===== src/rtl/fft_bin_display.sv =====
// Reads one complex bin from the FFT result buffer and shows an approximate
// magnitude (max + min/2) on the board LEDs, manually selected or auto-scanned.
module fft_bin_display #(
  parameter int N_BINS     = 8,
  parameter int ADDR_W     = 3,
  parameter int DW         = 16,
  parameter int BASE_SHIFT = 5,
  parameter int SCAN_DIV   = 25000000
) (
  input  logic              clk,
  input  logic              reset,
  input  logic [7:0]        SW,
  input  logic              result_valid,
  output logic              rd_req,
  output logic [ADDR_W-1:0] rd_addr,
  input  logic              rd_ack,
  input  logic [DW-1:0]     rd_re,
  input  logic [DW-1:0]     rd_im,
  output logic [7:0]        LED,
  output logic              busy
);
  localparam int PW = $clog2(SCAN_DIV);

  typedef enum logic [1:0] {IDLE, REQ, CALC} state_t;

  function automatic logic [DW-1:0] sat_abs(input logic signed [DW-1:0] x);
    logic [DW-1:0] r;
    if (x == {1'b1, {(DW-1){1'b0}}}) r = {1'b0, {(DW-1){1'b1}}};
    else if (x < 0)                  r = $unsigned(-x);
    else                             r = $unsigned(x);
    return r;
  endfunction

  function automatic logic [7:0] sat8(input logic [DW:0] v);
    return (v > (DW+1)'(255)) ? 8'hff : v[7:0];
  endfunction

  function automatic logic [4:0] sat5(input logic [DW:0] v);
    return (v > (DW+1)'(31)) ? 5'h1f : v[4:0];
  endfunction

  state_t               state, state_n;
  logic [7:0]           sw_m, sw_s, sw_d;
  logic                 rv_d, pending, scan, tc, trig, issue, cap;
  logic [PW-1:0]        presc;
  logic [ADDR_W-1:0]    scan_idx, idx;
  logic signed [DW-1:0] re_p1, im_p1;
  logic [DW-1:0]        a_p1, b_p1, mx_p1, mn_p1;
  logic [DW:0]          mag_p1, s_p1;
  int                   sh;

  assign scan  = sw_s[7];
  assign tc    = scan && result_valid && (presc == PW'(SCAN_DIV - 1));
  assign trig  = (result_valid && !rv_d) || (result_valid && (sw_s != sw_d)) || tc;
  assign idx   = scan ? scan_idx : sw_s[ADDR_W-1:0];
  assign issue = (state == IDLE) && pending && result_valid;
  assign cap   = (state == REQ) && rd_ack && !reset;
  assign rd_req = (state == REQ);
  assign busy   = (state != IDLE);

  always_ff @(posedge clk) begin
    if (reset) state <= IDLE;
    else       state <= state_n;
  end

  always_comb begin
    state_n = state;
    case (state)
      IDLE:    if (pending && result_valid) state_n = REQ;
      REQ:     if (rd_ack) state_n = CALC;
      CALC:    state_n = IDLE;
      default: state_n = IDLE;
    endcase
  end

  // Control: switch sync, trigger merging, scan prescaler, address and LED
  always_ff @(posedge clk) begin
    if (reset) begin
      sw_m     <= '0;
      sw_s     <= '0;
      sw_d     <= '0;
      rv_d     <= 1'b0;
      pending  <= 1'b0;
      presc    <= '0;
      scan_idx <= '0;
      rd_addr  <= '0;
      LED      <= '0;
    end else begin
      sw_m <= SW;
      sw_s <= sw_m;
      sw_d <= sw_s;
      rv_d <= result_valid;
      // IDLE always consumes the flag: serviced when valid, dropped otherwise
      pending <= trig || (pending && (state != IDLE));
      if (scan != sw_d[7]) begin
        presc    <= '0;
        scan_idx <= '0;
      end else if (tc) begin
        presc    <= '0;
        scan_idx <= (scan_idx == ADDR_W'(N_BINS - 1)) ? '0 : scan_idx + 1'b1;
      end else if (scan && result_valid) begin
        presc <= presc + 1'b1;
      end
      if (issue) rd_addr <= idx;
      if (state == CALC) LED <= scan ? {3'(rd_addr), sat5(s_p1)} : sat8(s_p1);
    end
  end

  // p1: captured bin, consumed in CALC
  always_ff @(posedge clk) begin
    if (cap) begin
      re_p1 <= rd_re;
      im_p1 <= rd_im;
    end
  end

  always_comb begin
    a_p1   = sat_abs(re_p1);
    b_p1   = sat_abs(im_p1);
    mx_p1  = (a_p1 > b_p1) ? a_p1 : b_p1;
    mn_p1  = (a_p1 > b_p1) ? b_p1 : a_p1;
    mag_p1 = {1'b0, mx_p1} + {2'b00, mn_p1[DW-1:1]};
    sh     = BASE_SHIFT + int'(sw_s[6:4]);
    s_p1   = mag_p1 >> sh;
  end
endmodule


===== config.mk =====
export PLATFORM = asap7
export DESIGN_NAME = fft_bin_display
export DESIGN_NICKNAME = d
export VERILOG_FILES = /design/src/rtl/fft_bin_display.sv
export SDC_FILE = /design/constraint.sdc
export NUM_CORES = 1
export LEC_CHECK = 0
export ABC_CLOCK_PERIOD_IN_PS = 1180
export BUFFER_PORTS_ARGS = -buffer_cell BUFx2_ASAP7_75t_R
export CORE_MARGIN = 0.5
export CORE_UTILIZATION = 55
export CORNER = WC
export CTS_CLUSTER_SIZE = 30
export DETAILED_ROUTE_END_ITERATION = 8
export PLACE_DENSITY = 0.75
export SLEW_MARGIN = 20
export SYNTH_ARGS = -nofsm -noshare
export SYNTH_HDL_FRONTEND = slang
export SYNTH_SLANG_ARGS = --single-unit

===== constraint.sdc =====
# times in ps, capacitances in fF
create_clock -name clk -period 1180 [get_ports clk]
set_input_delay 59 -clock clk [delete_from_list [all_inputs] [get_ports clk]]
set_output_delay 59 -clock clk [all_outputs]
set_load 1 [all_outputs]

===== asap7_excerpts/config.mk =====
# Some lines of asap7/config.mk
# A value set with ?= is a default, which the design's own settings replace.
export DONT_USE_CELLS          = *x1p*_ASAP7* *xp*_ASAP7*
export DONT_USE_CELLS          += SDF* ICG*
export IO_PLACER_H             ?= M4
export IO_PLACER_V             ?= M5
export PLACE_DENSITY ?= 0.60
export MIN_ROUTING_LAYER       ?= M2
export MIN_CLK_ROUTING_LAYER   ?= M4
export MAX_ROUTING_LAYER       ?= M7

===== asap7_excerpts/tech.lef =====
# Some lines of asap7/lef/asap7_tech_1x_201209.lef
LAYER M1
  TYPE ROUTING ;
  DIRECTION VERTICAL ;
  PITCH 0.036 ;
  WIDTH 0.018 ;
END M1
LAYER M2
  TYPE ROUTING ;
  DIRECTION HORIZONTAL ;
  WIDTH 0.018 ;
  PITCH 0.045 0.036 ;
END M2
LAYER M3
  TYPE ROUTING ;
  DIRECTION VERTICAL ;
  PITCH 0.036 ;
  WIDTH 0.018 ;
END M3
LAYER M4
  TYPE ROUTING ;
  DIRECTION HORIZONTAL ;
  PITCH 0.048 ;
  WIDTH 0.024 ;
END M4
LAYER M5
  TYPE ROUTING ;
  DIRECTION VERTICAL ;
  PITCH 0.048 ;
  WIDTH 0.024 ;
END M5
LAYER M6
  TYPE ROUTING ;
  DIRECTION HORIZONTAL ;
  PITCH 0.064 ;
  WIDTH 0.032 ;
END M6
LAYER M7
  TYPE ROUTING ;
  DIRECTION VERTICAL ;
  PITCH 0.064 ;
  WIDTH 0.032 ;
  TYPE ROUTING ;
  DIRECTION VERTICAL ;
END M7
# Some lines of asap7/lef/asap7sc7p5t_28_R_1x_220121a.lef
SITE asap7sc7p5t
  CLASS CORE ;
  SIZE 0.054 BY 0.270 ;
END asap7sc7p5t

===== asap7_excerpts/setRC.tcl =====
# Some lines of asap7/setRC.tcl
# kohm/um and fF/um, for estimates until the routed wires are extracted.
set_layer_rc -layer M2 -resistance 4.62311E-02 -capacitance 1.84542E-01
set_layer_rc -layer M3 -resistance 3.63251E-02 -capacitance 1.53955E-01
set_layer_rc -layer M4 -resistance 2.03083E-02 -capacitance 1.89434E-01
set_layer_rc -layer M5 -resistance 1.93005E-02 -capacitance 1.71593E-01
set_layer_rc -layer M6 -resistance 1.18619E-02 -capacitance 1.76146E-01
set_layer_rc -layer M7 -resistance 1.25311E-02 -capacitance 1.47030E-01
set_wire_rc -signal -resistance 3.23151E-02 -capacitance 1.73323E-01
set_wire_rc -clock -resistance 5.13971E-02 -capacitance 1.44549E-01

===== asap7_excerpts/cells.lib =====
/* An excerpt, not the whole library; the values are those that the flow read. Cells: for some kinds
   of gate, the type with the most total area after synthesis. Some cells of the worst setup path
   after synthesis are included. Delay tables are given for some arcs of that path, cut to the rows
   and columns near its slews and loads. Units and nominal conditions, the same in each file, are
   given once. Everything else is left out. */
/* asap7/lib/NLDM/asap7sc7p5t_AO_RVT_SS_nldm_211120.lib.gz */
library (asap7sc7p5t_AO_RVT_SS_nldm_211120) {
  delay_model : table_lookup;
  capacitive_load_unit (1,ff);
  leakage_power_unit : "1pW";
  time_unit : "1ps";
  voltage_unit : "1V";
  nom_temperature : 100;
  nom_voltage : 0.63;
  operating_conditions (PVT_0P63V_100C) {
    process : 1;
    temperature : 100;
    voltage : 0.63;
  }
  cell (AO21x1_ASAP7_75t_R) {
    area : 0.08748;
    leakage_power () {
      value : 1595.57;
    }
    pin (Y) {
      direction : output;
      function : "(A1 * A2) + (B)";
      max_capacitance : 46.08;
    }
    pin (A1) {
      direction : input;
      capacitance : 0.514506;
    }
    pin (A2) {
      direction : input;
      capacitance : 0.528252;
    }
    pin (B) {
      direction : input;
      capacitance : 0.529141;
    }
  }
}
/* asap7/lib/NLDM/asap7sc7p5t_INVBUF_RVT_SS_nldm_220122.lib.gz */
library (asap7sc7p5t_INVBUF_RVT_SS_nldm_211120) {
  lu_table_template (delay_template_7x7_x1) {
    variable_1 : input_net_transition;
    variable_2 : total_output_net_capacitance;
  }
  cell (BUFx6f_ASAP7_75t_R) {
    area : 0.1458;
    pin (Y) {
      direction : output;
      function : "A";
      max_capacitance : 184.32;
      timing () {
        related_pin : "A";
        timing_sense : positive_unate;
        timing_type : combinational;
        cell_rise (delay_template_7x7_x1) {
          index_1 ("80, 160");
          index_2 ("2.88, 5.76, 11.52");
          values ( \
            "41.9632, 45.89, 52.7456", \
            "55.0518, 59.2984, 66.3618" \
          );
        }
      }
    }
    pin (A) {
      direction : input;
      capacitance : 1.11924;
    }
  }
}
/* asap7/lib/NLDM/asap7sc7p5t_SEQ_RVT_SS_nldm_220123.lib */
library (asap7sc7p5t_SEQ_RVT_SS_nldm_220123) {
  cell (DFFHQNx1_ASAP7_75t_R) {
    area : 0.2916;
    leakage_power () {
      value : 3148.24;
    }
    pin (QN) {
      direction : output;
      function : "IQN";
      max_capacitance : 46.08;
    }
    pin (CLK) {
      direction : input;
      capacitance : 0.446638;
    }
    pin (D) {
      direction : input;
      capacitance : 0.524726;
    }
    ff (IQN,IQNN) {
      clocked_on : "CLK";
      next_state : "!D";
    }
  }
}
/* asap7/lib/NLDM/asap7sc7p5t_SIMPLE_RVT_SS_nldm_211120.lib.gz */
library (asap7sc7p5t_SIMPLE_RVT_SS_nldm_211120) {
  lu_table_template (delay_template_7x7_x1) {
    variable_1 : input_net_transition;
    variable_2 : total_output_net_capacitance;
  }
  cell (AND5x2_ASAP7_75t_R) {
    area : 0.2916;
    pin (Y) {
      direction : output;
      function : "(A * B * C * D * E)";
      max_capacitance : 368.64;
      timing () {
        related_pin : "D";
        timing_sense : positive_unate;
        timing_type : combinational;
        cell_rise (delay_template_7x7_x1) {
          index_1 ("20, 40, 80, 160");
          index_2 ("5.76, 11.52, 23.04");
          values ( \
            "77.0721, 97.7209, 135.732", \
            "81.3742, 102.07, 140.06", \
            "88.4085, 109.119, 147.187", \
            "98.5845, 119.912, 158.101" \
          );
        }
      }
    }
    pin (A) {
      direction : input;
      capacitance : 0.930814;
    }
    pin (B) {
      direction : input;
      capacitance : 0.885103;
    }
    pin (C) {
      direction : input;
      capacitance : 0.912315;
    }
    pin (D) {
      direction : input;
      capacitance : 0.881985;
    }
    pin (E) {
      direction : input;
      capacitance : 0.86807;
    }
  }
  cell (NAND2x2_ASAP7_75t_R) {
    area : 0.1458;
    pin (Y) {
      direction : output;
      function : "(!A) + (!B)";
      max_capacitance : 92.16;
      timing () {
        related_pin : "A";
        timing_sense : negative_unate;
        timing_type : combinational;
        cell_fall (delay_template_7x7_x1) {
          index_1 ("40, 80");
          index_2 ("1.44, 2.88, 5.76, 11.52");
          values ( \
            "18.0877, 22.2711, 29.5477, 42.3954", \
            "22.9801, 28.4405, 37.457, 52.4143" \
          );
        }
      }
    }
    pin (A) {
      direction : input;
      capacitance : 1.79122;
    }
    pin (B) {
      direction : input;
      capacitance : 1.91095;
    }
  }
  cell (NOR3x1_ASAP7_75t_R) {
    area : 0.16038;
    pin (Y) {
      direction : output;
      function : "(!A * !B * !C)";
      max_capacitance : 46.08;
      timing () {
        related_pin : "C";
        timing_sense : negative_unate;
        timing_type : combinational;
        cell_fall (delay_template_7x7_x1) {
          index_1 ("20, 40");
          index_2 ("0.72, 1.44, 2.88");
          values ( \
            "21.1273, 24.9383, 32.3581", \
            "28.5744, 32.5892, 40.0258" \
          );
        }
      }
    }
    pin (A) {
      direction : input;
      capacitance : 1.23665;
    }
    pin (B) {
      direction : input;
      capacitance : 1.19875;
    }
    pin (C) {
      direction : input;
      capacitance : 1.15363;
    }
  }
  cell (OR3x1_ASAP7_75t_R) {
    area : 0.08748;
    pin (Y) {
      direction : output;
      function : "(A) + (B) + (C)";
      max_capacitance : 46.08;
      timing () {
        related_pin : "B";
        timing_sense : positive_unate;
        timing_type : combinational;
        cell_fall (delay_template_7x7_x1) {
          index_1 ("10, 20");
          index_2 ("0.72, 1.44, 2.88");
          values ( \
            "43.5176, 49.032, 58.0555", \
            "45.6194, 51.1394, 60.1678" \
          );
        }
      }
    }
    pin (A) {
      direction : input;
      capacitance : 0.549179;
    }
    pin (B) {
      direction : input;
      capacitance : 0.510903;
    }
    pin (C) {
      direction : input;
      capacitance : 0.511424;
    }
  }
  cell (XNOR2x2_ASAP7_75t_R) {
    area : 0.16038;
    leakage_power () {
      value : 3279.96;
    }
    pin (Y) {
      direction : output;
      function : "(A * B) + (!A * !B)";
      max_capacitance : 92.16;
    }
    pin (A) {
      direction : input;
      capacitance : 0.902191;
    }
    pin (B) {
      direction : input;
      capacitance : 0.858791;
    }
  }
}

# == The excerpt's cells in the synthesized netlist ==
# synth_cell_usage
cell_type,count,total_area_um2
DFFHQNx1,99,28.868
AO21x1,85,7.436
XNOR2x2,41,6.576
OR3x1,54,4.724
BUFx6f,8,1.166
NOR3x1,7,1.123
AND5x2,3,0.875
NAND2x2,3,0.437
other types (39),610,63.613
total,910,114.818

# == Cell delays on the worst setup path before layout ==
# No wires, ideal clock.
# synth_launch
path_type,reg-to-reg
launch_clk_at_ps,0.0
# synth_path_arcs
cell_type,pins,edge_in_out,input_slew_ps,fanout,load_fF,cell_delay_ps,t_out_ps
DFFHQNx1,CLK->QN,rise->rise,0.0,5,3.99,95.4,95.4
AND5x2,D->Y,rise->rise,73.7,7,4.75,83.7,179.0
AND5x2,D->Y,rise->rise,48.7,9,7.16,87.9,267.0
NAND2x2,A->Y,rise->fall,65.0,4,2.94,26.3,293.3
BUFx6f,A->Y,fall->fall,34.8,10,7.48,39.0,332.3
NAND2x1,B->Y,fall->rise,20.2,3,2.18,27.3,359.6
XNOR2x2,B->Y,rise->fall,43.0,1,0.51,58.3,417.9
OR3x1,B->Y,fall->fall,14.3,1,0.52,42.9,460.8
OR4x1,D->Y,fall->fall,16.9,2,1.36,64.8,525.6
OAI22x1,B1->Y,fall->rise,29.2,9,5.21,52.4,578.0
BUFx6f,A->Y,rise->rise,93.2,10,7.09,49.7,627.7
NOR3x1,C->Y,rise->fall,25.6,1,0.55,22.3,650.0
OR4x1,A->Y,fall->fall,22.4,3,1.42,59.1,709.1
OA211x2,B->Y,fall->fall,29.8,1,0.95,58.9,768.0
BUFx4f,A->Y,fall->fall,22.0,4,3.86,33.7,801.7
OR3x1,B->Y,fall->fall,17.1,1,0.95,46.8,848.4
AO31x2,A2->Y,fall->fall,21.5,2,2.23,35.2,883.6
NAND2x2,A->Y,fall->rise,18.1,3,1.42,19.4,903.0
AO221x2,A2->Y,rise->rise,24.6,3,1.51,50.0,953.0
AO221x1,A1->Y,rise->rise,24.8,2,1.36,49.1,1002.1
OA31x2,A2->Y,rise->rise,30.0,5,3.81,54.9,1057.0
OA31x2,A2->Y,rise->rise,37.5,1,0.52,43.9,1100.9
# synth_capture
arrival_time_ps,1100.9
required_time_ps,1151.0
path_slack_ps,50.1

==> results.ini <==
[timing]
max-slew-margin-rel_pct=28.7
hold_viol=0
finalSetupViolCount=0
tightestPinTransition_ps=228
finClkSkew_ps=12.5
period_needed_ps=1157
fmax_ghz=0.865
fin_tns_setup_ps=0
slew_viol_final=0
rsz0062_at_grt=no
period_share_pct=98.0
layout_setup_ws_ps=23.4

[routing]
drt_iter0_markers=204
num_vias=8468
first_pass_iters=4
wl_mm=2.19
viasPerCell=7.41
wire_per_inst_um=1.91
ant_nets=0
route.detailed.drc=0

[setup_path]
reg2regPathDepth=19
cp.required_ps=1260
worstPathArrival_ps=1237
r2r-start=re_p1[4]$_DFFE_PP_
crit_fanout=25
critPathCaptureType=register
crit-reg2reg-capture=LED[1]$_SDFFE_PP0P_
start_kind=register
critical_path_class=register to register
r2r_setup_slack_ps=23

[synth]
yosysUniqueCellTypes=47
synth_area_leader_cell=DFFHQNx1
ys_ff_latch=99
synth.avg_cell_area_sq_um=0.126
yosys_warnings=1
yosysSeqAreaShare_pct=25.1
synth.top_cells.by_area=DFFHQNx1, AO21x1, XNOR2x2, NOR2x1, AND2x2
synth_top_area_share_pct=25.1
synthCells=910
synth_nets=954
synth_area_sq_um=115

[cells_and_area]
nNetsFinal=1076
finish.utilization_pct=62.2
drive_gt1_share_pct=42.8
stdcell_count=1143
regArea_sq_um=28.9
area_growth_pct=11.3
multiInputGateArea_sq_um=79.4
antenna_cells=0
fillerInstances=1038

[floorplanning]
initial_core_util_pct=55.9
row_count=53
die_h_um=15.4
dieWidth_um=15.4
dieArea_sq_um=239
pin_count=57
core_area_sq_um=206

[placement]
placed_cells=1064
gp_congestion=0.592
pre_cts_slack_ps=28.1
place_hpwl_mm=1.69
portBuffers=56

[clocking]
clk_latency_ps=105
clockBufferDepth=2
htree_num_levels=3
clock_sinks=99
cts-root-buf=BUFx4
path_clk_slew_ps=52
cts-buffers-inserted=9
cts_tree=done

[global_route]
globalRouteOverflowTotal=0
grt_usage_pct=10.9
grt_max_degree=66
grt_pass1_vias=7612
grt_pass1_wl_mm=3.50

[hold_path]
holdPathEnd=im_p1[3]$_DFFE_PP_
hold_class=primary input to register
whs_path_depth=3
worst_hold_startpoint=rd_im[3]

[flow_run]
drv_cap=0

[outcome]
outcome=finished clean

==> registers in the layout, indices dropped and copies added (netlist names) <==
register / cells
sw_s: 8
re_p1: 16
rd_addr: 3
im_p1: 16
presc: 25
LED: 8
scan_idx: 3
sw_m: 8
state: 2
sw_d: 8
pending: 1
rv_d: 1
==> worst max-delay path, cell delays in order, from the launching register on <==
cell and delay [ps]:
DFFHQNx1 110, AND5x2 88, AND3x2 71, AND2x2 46, AO21x1 39, XOR2x2 46
OR3x1 45, OR4x1 67, OA22x2 58, BUFx6f 47, AND3x1 41, AO221x1 66
OR5x1 85, OR3x1 52, AO31x2 36, NAND2x2 21, AO221x2 52, AO221x1 54
OA31x2 58, OA31x2 47
==> layout by cell type, fill, tap and decap left out, drive strengths merged, types with 3 or more instances in the layout <==
cell type | synthesis | routed
NOR3 | 7 | 7
XOR2 | 31 | 31
AO32 | 6 | 6
OA31 | 8 | 8
AND4 | 19 | 19
INV | 44 | 47
OR3 | 54 | 54
OAI21 | 32 | 32
OR2 | 30 | 30
CKINVDC | 0 | 4
NOR2 | 72 | 72
AND5 | 5 | 5
OR4 | 16 | 16
AOI211 | 9 | 9
OA21 | 37 | 37
AOI21 | 16 | 16
AO22 | 7 | 7
NAND3 | 3 | 3
OA22 | 7 | 7
AND2 | 62 | 62
AO211 | 4 | 4
AO31 | 7 | 7
AO21 | 86 | 86
OA211 | 22 | 22
MAJ | 4 | 4
AND3 | 50 | 50
AOI22 | 5 | 5
AO221 | 12 | 12
NAND2 | 54 | 54
OAI22 | 4 | 4
XNOR2 | 43 | 43
DFFHQN | 99 | 99
BUF | 49 | 169
==> per-stage QoR <==
step	area [sq um]	hold WS [ps]
floorplan	115	68.6
global placement	121	72.0
detailed placement	121	72.3
CTS	126	0.560
global route	128	0.113
finish	128	6.43
==> layout make-up <==
cell class	count	share of cell area, %
sequential	99	22.6
clock buffer	9	0.719
clock inverter	7	1.30
tap	106	2.42
inverter	44	1.51
timing repair buffer	160	9.39
multi-input combinational	718	62.1
==> synthesized netlist by cell type, drive strengths merged <==
| library cell | number |
|---|---|
| OR3 | 54 |
| AO31 | 7 |
| OA21 | 37 |
| OR2 | 30 |
| INV | 44 |
| AOI22 | 5 |
| AO221 | 12 |
| OAI22 | 4 |
| OA211 | 22 |
| OR4 | 16 |
| AO32 | 6 |
| OA22 | 7 |
| AO211 | 4 |
| MAJ | 4 |
| XNOR2 | 43 |
| AND2 | 62 |
| NOR3 | 7 |
| DFFHQN | 99 |
| AND4 | 19 |
| AND5 | 5 |
| BUF | 49 |
| AND3 | 50 |
| AO22 | 7 |
| NAND3 | 3 |
| AO21 | 86 |
| OR5 | 2 |
| OA31 | 8 |
| AO222 | 2 |
| XOR2 | 31 |
| AOI21 | 16 |
| NAND2 | 54 |
| NOR2 | 72 |
| AOI211 | 9 |
| AOI221 | 2 |
| OAI21 | 32 |
==> worst max path at each step <==
stage	startpoint	to	slack, ps	depth (start not counted)
after CTS	im_p1[3]$_DFFE_PP_	LED[1]$_SDFFE_PP0P_	21	19
after floorplan	im_p1[3]$_DFFE_PP_	LED[0]$_SDFFE_PP0P_	50	21
final	re_p1[4]$_DFFE_PP_	LED[1]$_SDFFE_PP0P_	23	19
after detailed placement	im_p1[3]$_DFFE_PP_	LED[1]$_SDFFE_PP0P_	28	19
after global placement	im_p1[3]$_DFFE_PP_	LED[0]$_SDFFE_PP0P_	45	19
after global routing	re_p1[4]$_DFFE_PP_	LED[1]$_SDFFE_PP0P_	0.3	19
==> cell families (layout without fill, tap and decap cells) <==
group                    after synthesis  after routing  synth area share (%)
AO/OA/AOI/OAI                        266            266                  27.8
flip-flops                            99             99                  25.1
AND/OR/NAND/NOR                      374            374                  30.5
buffers and inverters                 93            220                  5.75
adder cells (fa/ha/maj)                4              4                 0.457
XOR/XNOR                              74             74                  10.4
==> routing by layer <==
metal | GRT usage [%] | vias to the layer above | wire length, um
M7 | 0 | - | 0
M6 | 0 | 0 | 0
M5 | 2.17 | 0 | 44
M4 | 2.45 | 40 | 154
M3 | 22.0 | 411 | 1090
M2 | 26.1 | 4541 | 898
M1 | - | 3476 | -
==> timing repair <==
action | CTS | global route
resized for setup | 0 | 5
setup buffers | 0 | 7
hold buffers | 42 | 14
endpoints found under the setup margin | 0 | 5
hold endpoints to repair | 43 | 14
Power is left out: the tool's default activity adds up to more than one toggle a clock period on the data nets, which glitch-free logic cannot reach.
